==> config.mk <==
export PLATFORM = asap7
export DESIGN_NAME = bin_to_bcd_seq
export DESIGN_NICKNAME = d
export VERILOG_FILES = /design/src/rtl/bin_to_bcd_seq.sv
export SDC_FILE = /design/constraint.sdc
export NUM_CORES = 1
export LEC_CHECK = 0
export BUFFER_PORTS_ARGS = -buffer_cell BUFx2_ASAP7_75t_R
export CAP_MARGIN = 20
export CORE_MARGIN = 0.75
export CORE_UTILIZATION = 52
export CORNER = WC
export CTS_BUF_LIST = BUFx16f_ASAP7_75t_R
export DETAILED_ROUTE_END_ITERATION = 10
export PLACE_DENSITY = 0.78
export SYNTH_ARGS = -nofsm -noshare
export SYNTH_HDL_FRONTEND = slang
export SYNTH_SLANG_ARGS = --single-unit
==> constraint.sdc <==
# times in ps, capacitances in fF
create_clock -name clk -period 365 [get_ports clk]
set_input_delay 73 -clock clk [delete_from_list [all_inputs] [get_ports clk]]
set_output_delay 73 -clock clk [all_outputs]
set_load 5 [all_outputs]
==> src/rtl/bin_to_bcd_seq.sv <==
// Sequential binary-to-BCD converter using shift-and-add-3, one bit per clock.
// Start/busy/done handshake; bcd holds the last completed result.
module bin_to_bcd_seq #(
    parameter int W = 8,
    parameter int D = 3
) (
    input  logic             clk,
    input  logic             rst_n,
    input  logic             start,
    input  logic [W-1:0]     bin,
    output logic             busy,
    output logic             done,
    output logic [4*D-1:0]   bcd
);

    localparam int CW = $clog2(W + 1);
    localparam int SW = 4 * D + W;

    typedef enum logic {
        IDLE,
        CONV
    } state_t;

    state_t          state, state_next;
    logic [SW-1:0]   shift_q;
    logic [SW-1:0]   shift_adj;
    logic [SW-1:0]   shift_next;
    logic [CW-1:0]   count_q;
    logic            last_iter;

    // One double-dabble step: correct every digit >= 5, then shift the whole register.
    always_comb begin
        shift_adj = shift_q;
        for (int i = 0; i < D; i++) begin
            if (shift_q[W + 4*i +: 4] >= 4'd5) begin
                shift_adj[W + 4*i +: 4] = shift_q[W + 4*i +: 4] + 4'd3;
            end
        end
        shift_next = shift_adj << 1;
    end

    assign last_iter = (count_q == CW'(W - 1));

    always_ff @(posedge clk or negedge rst_n) begin
        if (!rst_n) begin
            state <= IDLE;
        end else begin
            state <= state_next;
        end
    end

    always_comb begin
        state_next = state;
        case (state)
            IDLE:    if (start) state_next = CONV;
            CONV:    if (last_iter) state_next = IDLE;
            default: state_next = IDLE;
        endcase
    end

    always_comb begin
        busy = (state == CONV);
    end

    // bcd is written only on the final iteration, so partial sums never reach it.
    always_ff @(posedge clk or negedge rst_n) begin
        if (!rst_n) begin
            shift_q <= '0;
            count_q <= '0;
            done    <= 1'b0;
            bcd     <= '0;
        end else begin
            done <= 1'b0;
            case (state)
                IDLE: begin
                    if (start) begin
                        shift_q <= {{(4*D){1'b0}}, bin};
                        count_q <= '0;
                    end
                end
                CONV: begin
                    shift_q <= shift_next;
                    count_q <= count_q + CW'(1);
                    if (last_iter) begin
                        done <= 1'b1;
                        bcd  <= shift_next[SW-1 -: 4*D];
                    end
                end
                default: ;
            endcase
        end
    end

endmodule
---- Yosys cells after proc, flatten, opt, wreduce, memory -nomap -nowiden ----
Index checks and enable logic that the tools add are counted.
word-level totals
  word-level logic and storage cells ...... 28
  bits in registers ....................... 38
  bits of input ports ..................... 11
  output and inout bits ................... 14
cells by class
  equal/unequal tests ..................... 2
  order comparisons ....................... 3
  mux-type cells .......................... 12
  add/subtract/negate cells ............... 4
  reductions and logical operators ........ 1
  bitwise gates (word level) .............. 1
operator list
  cell                                                                number
  one-hot mux 20 bit (2 select lines)                                 1
  two-way mux 20 bit                                                  1
  greater-or-equal comparator 4 x 3 -> 1 bit (second input constant)  3
  two-way mux 4 bit                                                   3
  adder 4 x 2 -> 4 bit (second input constant)                        2
  one-hot mux 4 bit (2 select lines)                                  1
  adder 4 x 1 -> 4 bit (second input constant)                        1
  equality test 4 x 3 -> 1 bit (second input constant)                1
  two-way mux 1 bit                                                   4
  adder 3 x 2 -> 3 bit (second input constant)                        1
  two-way mux 3 bit                                                   1
  inequality test 2 bit (second input constant)                       1
  one-hot mux 1 bit (2 select lines)                                  1
  AND reduction 2 bit                                                 1
  NOT 1 bit                                                           1

---- Logic depth before layout (Yosys ltp) ----
Gate-level depths: netlist of the first run.
  depth after elaboration ................. 3
  depth in mapped cells ................... 6
  mapped depth without buffers ............ 5

---- Worst setup path before layout of the first run ----
No wires, ideal clock.
  path type ............................... register -> register
  from .................................... reg count_q[0]
  to ...................................... reg bcd[9]
  data arrival time ....................... 345.0 ps
  path buffers ............................ 1
  library setup time ...................... 38.5 ps
  required time ........................... 326.5 ps
  slack ................................... -18.5 ps
  clock period less this slack ............ 383.5 ps
  cell stages (with the launch flop) ...... 6
  cell sequence ........................... DFFASRHQNx1 -> OR3x1 -> OR3x2 -> BUFx6f -> OR3x1 -> OAI21x1
between the ends
  longest elaborated chain between the ends .. 2
RTL lines
  what                           RTL line  source
  start, declared                28        logic [CW-1:0] count_q;
  start signal, assigned         83        count_q <= count_q + CW'(1);
  equality test 4 x 3 -> 1 bit   42        assign last_iter = (count_q == CW'(W - 1));
  AND reduction 2 bit (no line)  n/a
  end signal, assigned           86        bcd <= shift_next[SW-1 -: 4*D];
  end, declared                  13        output logic [4*D-1:0] bcd
No other way between the ends.
A chain may end at the register's enable or synchronous reset.

---- Worst setup path in the final report of the first run ----
  from .................................... reg state, in the netlist busy
  to ...................................... out busy
RTL lines
  what                    RTL line  source
  start, declared         24        state_t state, state_next;
  start signal, assigned  48        state <= state_next;
  end, declared           11        output logic busy,
No word-level cell between the ends.

==> results of run 1 <==
==> flip-flops by register name, indices dropped and copies added, names as in the netlist <==
register,count
done,1
shift_q,20
busy,1
bcd,12
count_q,4
==> power by group through the flow <==
stage | clock network [mW] | logic, mW | registers [mW]
floorplan | 0 | 0.239 | 0.199
global placement | 0 | 0.279 | 0.201
detailed placement | 0 | 0.282 | 0.201
CTS | 0.115 | 0.283 | 0.201
global route | 0.118 | 0.297 | 0.204
finish | 0.114 | 0.282 | 0.200
==> through the flow <==
stage	setup TNS (ps)	power (mW)	hold WS, ps
2_1_floorplan	-44.4	0.437	44.8
3_3_place_gp	0	0.479	79.0
3_5_place_dp	0	0.484	81.0
4_1_cts	0	0.598	67.4
5_1_grt	0	0.619	66.7
6_report	0	0.596	67.6
==> cells in the mapped netlist, drive strengths merged <==
library cell / instances / area share
AND2: 10 / 0.031
AO32: 2 / 0.0083
OAI21: 8 / 0.033
XNOR2: 3 / 0.017
NOR2: 2 / 0.0062
AND3: 5 / 0.015
OR3: 9 / 0.028
DFFASRHQN: 38 / 0.51
BUF: 12 / 0.042
OA21: 8 / 0.029
AO21: 15 / 0.047
TIEHI: 1 / 0.0015
INV: 25 / 0.040
OA211: 11 / 0.045
XOR2: 1 / 0.0057
NAND2: 19 / 0.059
NAND3: 1 / 0.0057
AOI21: 12 / 0.050
OAI22: 5 / 0.026
==> worst max-delay path by stage <==
stage	slack, ps	cells past startpoint	end
global placement	19	5	bcd[2]
floorplan	-17	5	bcd[9]
finish	13	2	busy
detailed placement	15	5	bcd[1]
global route	5	5	bcd[11]
CTS	12	2	busy
==> cell families (layout without fill, tap and decap cells) <==
logic type,after synthesis,count (layout),synth area share
buf+inv,37,71,0.0820
flops,38,38,0.510
xor+xnor,4,4,0.0227
other cells,1,38,0.00155
compound gates,61,61,0.238
simple gates,46,46,0.146
==> what timing repair did <==
item / CTS / global route
gates cloned: 0 / 0
endpoints found under the setup margin: 1 / 1
gates resized for setup: 1 / 1
==> cell type report <==
| cell class | instances | share of cell area |
|---|---|---|
| Tap cell | 54 | 0.0450 |
| Timing Repair Buffer | 38 | 0.0808 |
| Clock buffer | 5 | 0.0458 |
| Tie cell | 38 | 0.0475 |
| Inverter | 25 | 0.0329 |
| Sequential cell | 38 | 0.412 |
| Multi-Input combinational cell | 111 | 0.332 |
| Clock inverter | 3 | 0.00458 |
==> routing by layer <==
| layer | GRT usage | vias up |
|---|---|---|
| M7 | 0 | - |
| M6 | 0 | 0 |
| M5 | 0.0283 | 0 |
| M4 | 0.0254 | 22 |
| M3 | 0.157 | 95 |
| M2 | 0.178 | 1001 |
| M1 | - | 720 |
==> impl_metrics.yaml, run 1 <==
cts:
  cts_tree: "done"
  hold_buffers: 0
  clk_latency_ps: 55
  cts-buffers-inserted: 5
  htreeDepth: 2
  root_buffer: "BUFx16f"
  clk_path_buf_depth: 2
  cts_setup_buffers: 0
  clock_sinks: 38
  clkTransAtPathRegs_ps: 15
worst_setup_path:
  critPathMaxStageDelay_ps: 111
  path_buf_inv: 2
  worstSetupEndpointType: "primary output"
  cp_data_required_time_ps: 292
  rr_endpoint: "bcd[11]"
  cp_max_fo: 12
  r2r_slack_ps: 14
  reg2reg_depth: 5
  critPathSlowestCell: "DFFASRHQNx1"
  worstReg2RegStart: "count_q[1]"
  critPathLaunch: "busy"
  critPathTopFamily: "buffers and inverters"
  critPathKind: "register to primary output"
  arrival_ps: 279
  cp-start-kind: "register"
  path_cells: "INVx2 > BUFx2"
routing:
  drc: 0
  wl_per_cell_um: 1.47
  m4_length_um: 38
  wl_m3_um: 226
  drt-initial-drc-count: 57
  vias: 1838
  m2_length_um: 175
  totalWireLength_um: 459
  ant_nets: 0
  highest_layer: "M5"
  viasPerCell: 5.89
  dr.pass1.iters: 3
power:
  power.density_nw_per_um2: 17000
  irDropWorstVdd_uv: 5000
  p_comb_frac: 0.473
  pwr-share-seq: 0.336
  clockPowerShare: 0.191
  power.switching_mw: 0.225
  power.static_leakage_nw: 328
  p_int_mw: 0.370
  sw_frac_of_total: 0.378
finish:
  fin_area_um2: 35.0
  multiInputGateArea_um2: 11.6
  diodes: 0
  fillers: 282
  drive_gt1_frac: 0.326
  area_growth_pct: 23.8
  stdcell_count: 312
  register_area_um2: 14.4
  nNetsFinal: 268
  utilization: 0.654
  most-common-layout-cells: "DFFASRHQNx1 (38), TIEHIx1 (38), BUFx2 (34), INVx1 (23), NAND2x1 (19)"
timing:
  slew_violations: 0
  fin_crit_sh: 0.963
  setup_ws_ps: 13.5
  slew_headroom: 0.225
  period_needed_ps: 352
  setup_viol: 0
  skew_ps: 2.82
  tightest_slew_ps: 248
  final_hold_viol_count: 0
  rsz0062_at_grt: "false"
  max_freq_mhz: 2840
global_route:
  grt_start_max_net_pins: 39
  grt_pass1_wl_um: 773
  grt_overflow_total: 0
  grt_use_total: 0.0792
  grt_pass1_vias: 1747
place:
  dp_slack_ps: 15.2
  numPlacedInstances: 304
  routabilityCongestion: 0.535
  hpwl_um: 336
  placedInstanceArea_um2: 33.2
  io_buffers: 24
worst_hold_path:
  holdPathEnd: "shift_q[0]"
  min_from: "bin[0]"
  hold_class: "input port to register"
  min_path_cells: 2
yosys:
  synth_area_per_cell_um2: 0.151
  yosysWarnings: 1
  synthCells: 187
  ys_types: 26
  ys_ff_latch: 38
  seq_area_frac_synth: 0.510
  synth_area_um2: 28.3
die:
  die_x_um: 8.87
  die_y_um: 8.87
  coreArea_um2: 53.5
  start_util: 0.528
  ios: 25
  rows: 27
  fp.dieArea_um2: 78.7
outcome:
  status: "complete, no violations"
flow_run:
  cap_violations: 0
Note: power is estimated with default switching activity, not from simulation.
==> run 2: changes to the inputs <==
CORE_UTILIZATION = 34   (was 52)
PLACE_DENSITY = 0.56   (was 0.78)
==> run 2 against run 1 <==
  * Final cell count rose by 4.8%
  * Global-route usage fell by 2.2 points
  * Maximum frequency fell by 0.30%
  * Count of clock-buffer cells in the layout did not move
  * Critical endpoint is now bcd[1]
  * Register-to-register slack got worse by 2 ps
  * Largest cell class unchanged
  * Hold slack got worse by 0.17 ps
  * Routed wire length rose by 5.7%
  * Combinational power rose by 1%
==> impl_metrics.yaml, run 2 (synthesis gave the netlist of run 1 again) <==
worst_hold_path:
  min_from: "bin[0]"
  hold_class: "input port to register"
cts:
  cts-buffers-inserted: 5
  hold_buffers: 0
  root_buffer: "BUFx16f"
  cts_tree: "done"
  clkTransAtPathRegs_ps: 15
  htreeDepth: 2
  clk_latency_ps: 55
  clk_path_buf_depth: 2
  clock_sinks: 38
timing:
  setup_viol: 0
  setup_ws_ps: 12.4
  skew_ps: 3.13
  final_hold_viol_count: 0
  period_needed_ps: 353
  slew_headroom: 0.203
  rsz0062_at_grt: "false"
  fin_crit_sh: 0.966
  tightest_slew_ps: 255
  max_freq_mhz: 2840
  slew_violations: 0
routing:
  dr.pass1.iters: 3
  totalWireLength_um: 485
  drc: 0
  drt-initial-drc-count: 18
  vias: 1888
  m2_length_um: 199
  wl_per_cell_um: 1.48
  highest_layer: "M5"
  wl_m3_um: 244
  m4_length_um: 27
  viasPerCell: 5.77
  ant_nets: 0
global_route:
  grt_start_max_net_pins: 39
  grt_overflow_total: 0
  grt_use_total: 0.0572
  grt_pass1_vias: 1780
  grt_pass1_wl_um: 819
power:
  power.static_leakage_nw: 337
  irDropWorstVdd_uv: 3550
  power.density_nw_per_um2: 16900
place:
  hpwl_um: 353
  numPlacedInstances: 317
  routabilityCongestion: 0.545
  dp_slack_ps: 11.0
  io_buffers: 24
worst_setup_path:
  arrival_ps: 376
  r2r_slack_ps: 12
  cp_data_required_time_ps: 388
  worstReg2RegStart: "count_q[2]"
  critPathSlowestCell: "DFFASRHQNx1"
  path_cells: "OR3x1 > OR3x2 > BUFx2 > NAND2x1 > OA21x2"
  critPathKind: "register to register"
  critPathLaunch: "count_q[2]"
  critPathTopFamily: "simple AND/OR/NAND/NOR gates"
  critPathMaxStageDelay_ps: 89
  path_buf_inv: 1
  worstSetupEndpointType: "register"
  cp-start-kind: "register"
  cp_max_fo: 10
die:
  die_y_um: 10.6
  fp.dieArea_um2: 113
  start_util: 0.350
  die_x_um: 10.6
  coreArea_um2: 80.8
  rows: 33
  ios: 25
finish:
  area_growth_pct: 26.5
  stdcell_count: 327
  reg.largest.list: "shift_q: 20 flops, bcd: 12 flops, count_q: 4 flops"
  drive_gt1_frac: 0.333
  nNetsFinal: 271
  diodes: 0
  most-common-layout-cells: "DFFASRHQNx1 (38), TIEHIx1 (38), BUFx2 (38), INVx1 (23), NAND2x1 (19)"
  largest_reg_flops: 20
  regMostFlops: "shift_q"
outcome:
  status: "complete, no violations"
flow_run:
  cap_violations: 0
run 2: changes by cell type in the layout (fill, tap and decap cells not counted):
cell	previous run	this run
INVx3	1	2
BUFx3	4	0
INVx2	4	3
BUFx6f	0	3
BUFx2	34	38
run 2: stage by stage:
step / util / power (mW) / setup TNS (ps) / hold slack [ps] / instance area [um2]
6_report: 0.442 / 0.602 / 0 / 67.4 / 35.7
5_1_grt: 0.442 / 0.626 / 0 / 67.6 / 35.7
4_1_cts: 0.440 / 0.606 / 0 / 67.4 / 35.6
3_5_place_dp: 0.418 / 0.488 / 0 / 79.9 / 33.8
3_3_place_gp: 0.418 / 0.487 / 0 / 80.6 / 33.8
2_1_floorplan: - / 0.437 / -44.4 / 44.8 / 30.0
run 2: area by class of cell:
class,count,area (um2)
tap,66,1.92
sequential,38,14.4
multi-input combinational,111,11.6
inverter,25,1.14
timing repair buffer,41,3.21
clock buffer,5,1.60
fill,433,45.1
tie,38,1.66
clock inverter,3,0.190
run 2: worst reg2reg max path, stage by stage, from the launching register on:
cell	delay (ps)
DFFASRHQNx1	89
OR3x1	53
OR3x2	81
BUFx2	47
NAND2x1	15
OA21x2	34
run 2: power breakdown:
part	switching [mW]	internal (mW)	total (mW)
Clock	0.0403	0.0757	0.116
Sequential	0.0376	0.163	0.200
Combinational	0.150	0.136	0.286
Total	0.227	0.375	0.602
run 2: layer usage:
metal  track usage  up-vias
M7               0        -
M6               0        0
M5          0.0181        0
M4          0.0174       18
M3           0.113       81
M2           0.131     1063
M1               -      726
run 2: timing repair:
action                     CTS  global route
setup endpoints to repair    0             3
resized for setup            0             0
setup buffers                0             2
run 2: final timing paths:
check	end	cells past startpoint
worst min register to register	shift_q[6]	1
min in group asynchronous	shift_q[8]	1
max in group asynchronous	bcd[7]	1
worst min-delay path	shift_q[0]	2
worst max register to register	bcd[1]	5
worst max-delay path	bcd[1]	5
==> run 3: changes to the inputs <==
CORE_ASPECT_RATIO = 0.6   (was not set)
==> run 3 against run 2 <==
  * Clock skew is essentially flat
  * Global-route usage about the same
  * Critical path type unchanged
  * Power fell by 0.40%
  * Sequential share of layout area increased by 0.72 points
  * Critical endpoint unchanged
  * Critical path depth did not move
==> impl_metrics.yaml, run 3 (synthesis gave the netlist of run 1 again) <==
die:
  fp.dieArea_um2: 114
  rows: 25
  ios: 25
  start_util: 0.357
  coreArea_um2: 79.1
  die_x_um: 13.3
  die_y_um: 8.56
power:
  irDropWorstVdd_uv: 4540
  sw_frac_of_total: 0.378
  p_comb_frac: 0.472
  clockPowerShare: 0.194
  power.switching_mw: 0.227
  pwr-share-seq: 0.334
  power.static_leakage_nw: 335
  power.density_nw_per_um2: 17100
  p_int_mw: 0.373
  fin_total_pwr_mw: 0.600
worst_setup_path:
  worstSetupEndpointType: "register"
  arrival_ps: 373
  cp_max_fo: 6
  critPathKind: "register to register"
  cp-start-kind: "register"
  cp_data_required_time_ps: 388
timing:
  fin_hold_ws_ps: 27.9
  fin_crit_sh: 0.958
  skew_ps: 3.11
  slew_headroom: 0.697
  setup_viol: 0
  final_hold_viol_count: 0
  rsz0062_at_grt: "false"
  tightest_slew_ps: 96.8
  period_needed_ps: 350
  slew_violations: 0
  max_freq_mhz: 2860
routing:
  wl_m3_um: 217
  totalWireLength_um: 502
  m4_length_um: 31
  dr.pass1.iters: 3
  drc: 0
  wl_per_cell_um: 1.62
  vias: 1879
  drt-initial-drc-count: 45
  m2_length_um: 240
  ant_nets: 0
  viasPerCell: 6.08
cts:
  cts-buffers-inserted: 5
  cts_tree: "done"
  htreeDepth: 2
  clk_path_buf_depth: 2
  cts_resized: 0
  cts_setup_buffers: 0
  clk_latency_ps: 55
  root_buffer: "BUFx16f"
  clock_sinks: 38
  clkTransAtPathRegs_ps: 15
  hold_buffers: 0
finish:
  area_growth_pct: 24.3
  nNetsFinal: 269
  drive_gt1_frac: 0.328
  reg.largest.list: "shift_q: 20 flops, bcd: 12 flops, count_q: 4 flops"
  regMostFlops: "shift_q"
  diodes: 0
  most-common-layout-cells: "DFFASRHQNx1 (38), TIEHIx1 (38), BUFx2 (31), INVx1 (23), NAND2x1 (19)"
  largest_reg_flops: 20
flow_run:
  cap_violations: 0
worst_hold_path:
  hold_class: "input port to async pin"
outcome:
  status: "complete, no violations"
global_route:
  grt_overflow_total: 0
  grt_pass1_vias: 1657
  grt_pass1_wl_um: 810
  grt_start_max_net_pins: 26
  grt_use_total: 0.0569
place:
  io_buffers: 24
  hpwl_um: 370
  routabilityCongestion: 0.517
[run 3: per-layer routing]
layer  global-route usage  vias up  part of all wire
M4                 0.0234       23             0.062
M6                      0        0                 0
M1                      -      722                 -
M3                 0.0928       63              0.43
M7                      0        -                 0
M2                  0.148     1071              0.48
M5                 0.0167        0             0.026
[run 3: power groups by stage]
| stage | sequential [mW] | clock, mW | combinational (mW) |
|---|---|---|---|
| 6_report | 0.201 | 0.116 | 0.283 |
| 5_1_grt | 0.204 | 0.122 | 0.299 |
| 4_1_cts | 0.201 | 0.118 | 0.286 |
| 3_5_place_dp | 0.202 | 0 | 0.286 |
| 3_3_place_gp | 0.202 | 0 | 0.284 |
| 2_1_floorplan | 0.199 | 0 | 0.239 |
[run 3: final timing paths]
| path | cells past startpoint | slack (ps) | endpoint | from |
|---|---|---|---|---|
| min in group clk | 2 | 67 | shift_q[0] | bin[0] |
| max in group asynchronous | 2 | 223 | bcd[6] | rst_n |
| setup / recovery | 5 | 15 | bcd[1] | count_q[2] |
| setup reg to reg | 5 | 15 | bcd[1] | count_q[2] |
| hold reg to reg | 1 | 80 | shift_q[5] | shift_q[4] |
| hold / removal | 1 | 28 | bcd[8] | rst_n |
[run 3: critical path: stages, from the launching register on]
cell,delay [ps]
DFFASRHQNx1,89
OR3x1,54
OR3x2,75
BUFx3,46
NAND2x1,17
OA21x2,34
[run 3: cell type report]
| class | count | area (um2) |
|---|---|---|
| tap | 50 | 1.46 |
| sequential | 38 | 14.4 |
| tie | 38 | 1.66 |
| clock buffer | 5 | 1.60 |
| clock inverter | 3 | 0.190 |
| timing repair buffer | 39 | 3.05 |
| fill | 428 | 44.0 |
| multi-input combinational | 111 | 11.6 |
| inverter | 25 | 1.14 |
[run 3: metrics by stage]
| step | setup WS (ps) | utilization | setup TNS (ps) | cells | area (um2) |
|---|---|---|---|---|---|
| floorplan | -17.0 | - | -44.4 | 224 | 30.0 |
| global placement | 19.5 | 0.421 | 0 | 301 | 33.3 |
| detailed placement | 17.0 | 0.421 | 0 | 301 | 33.3 |
| CTS | 13.6 | 0.444 | 0 | 309 | 35.1 |
| global route | 2.60 | 0.444 | 0 | 309 | 35.1 |
| finish | 15.5 | 0.444 | 0 | 309 | 35.1 |
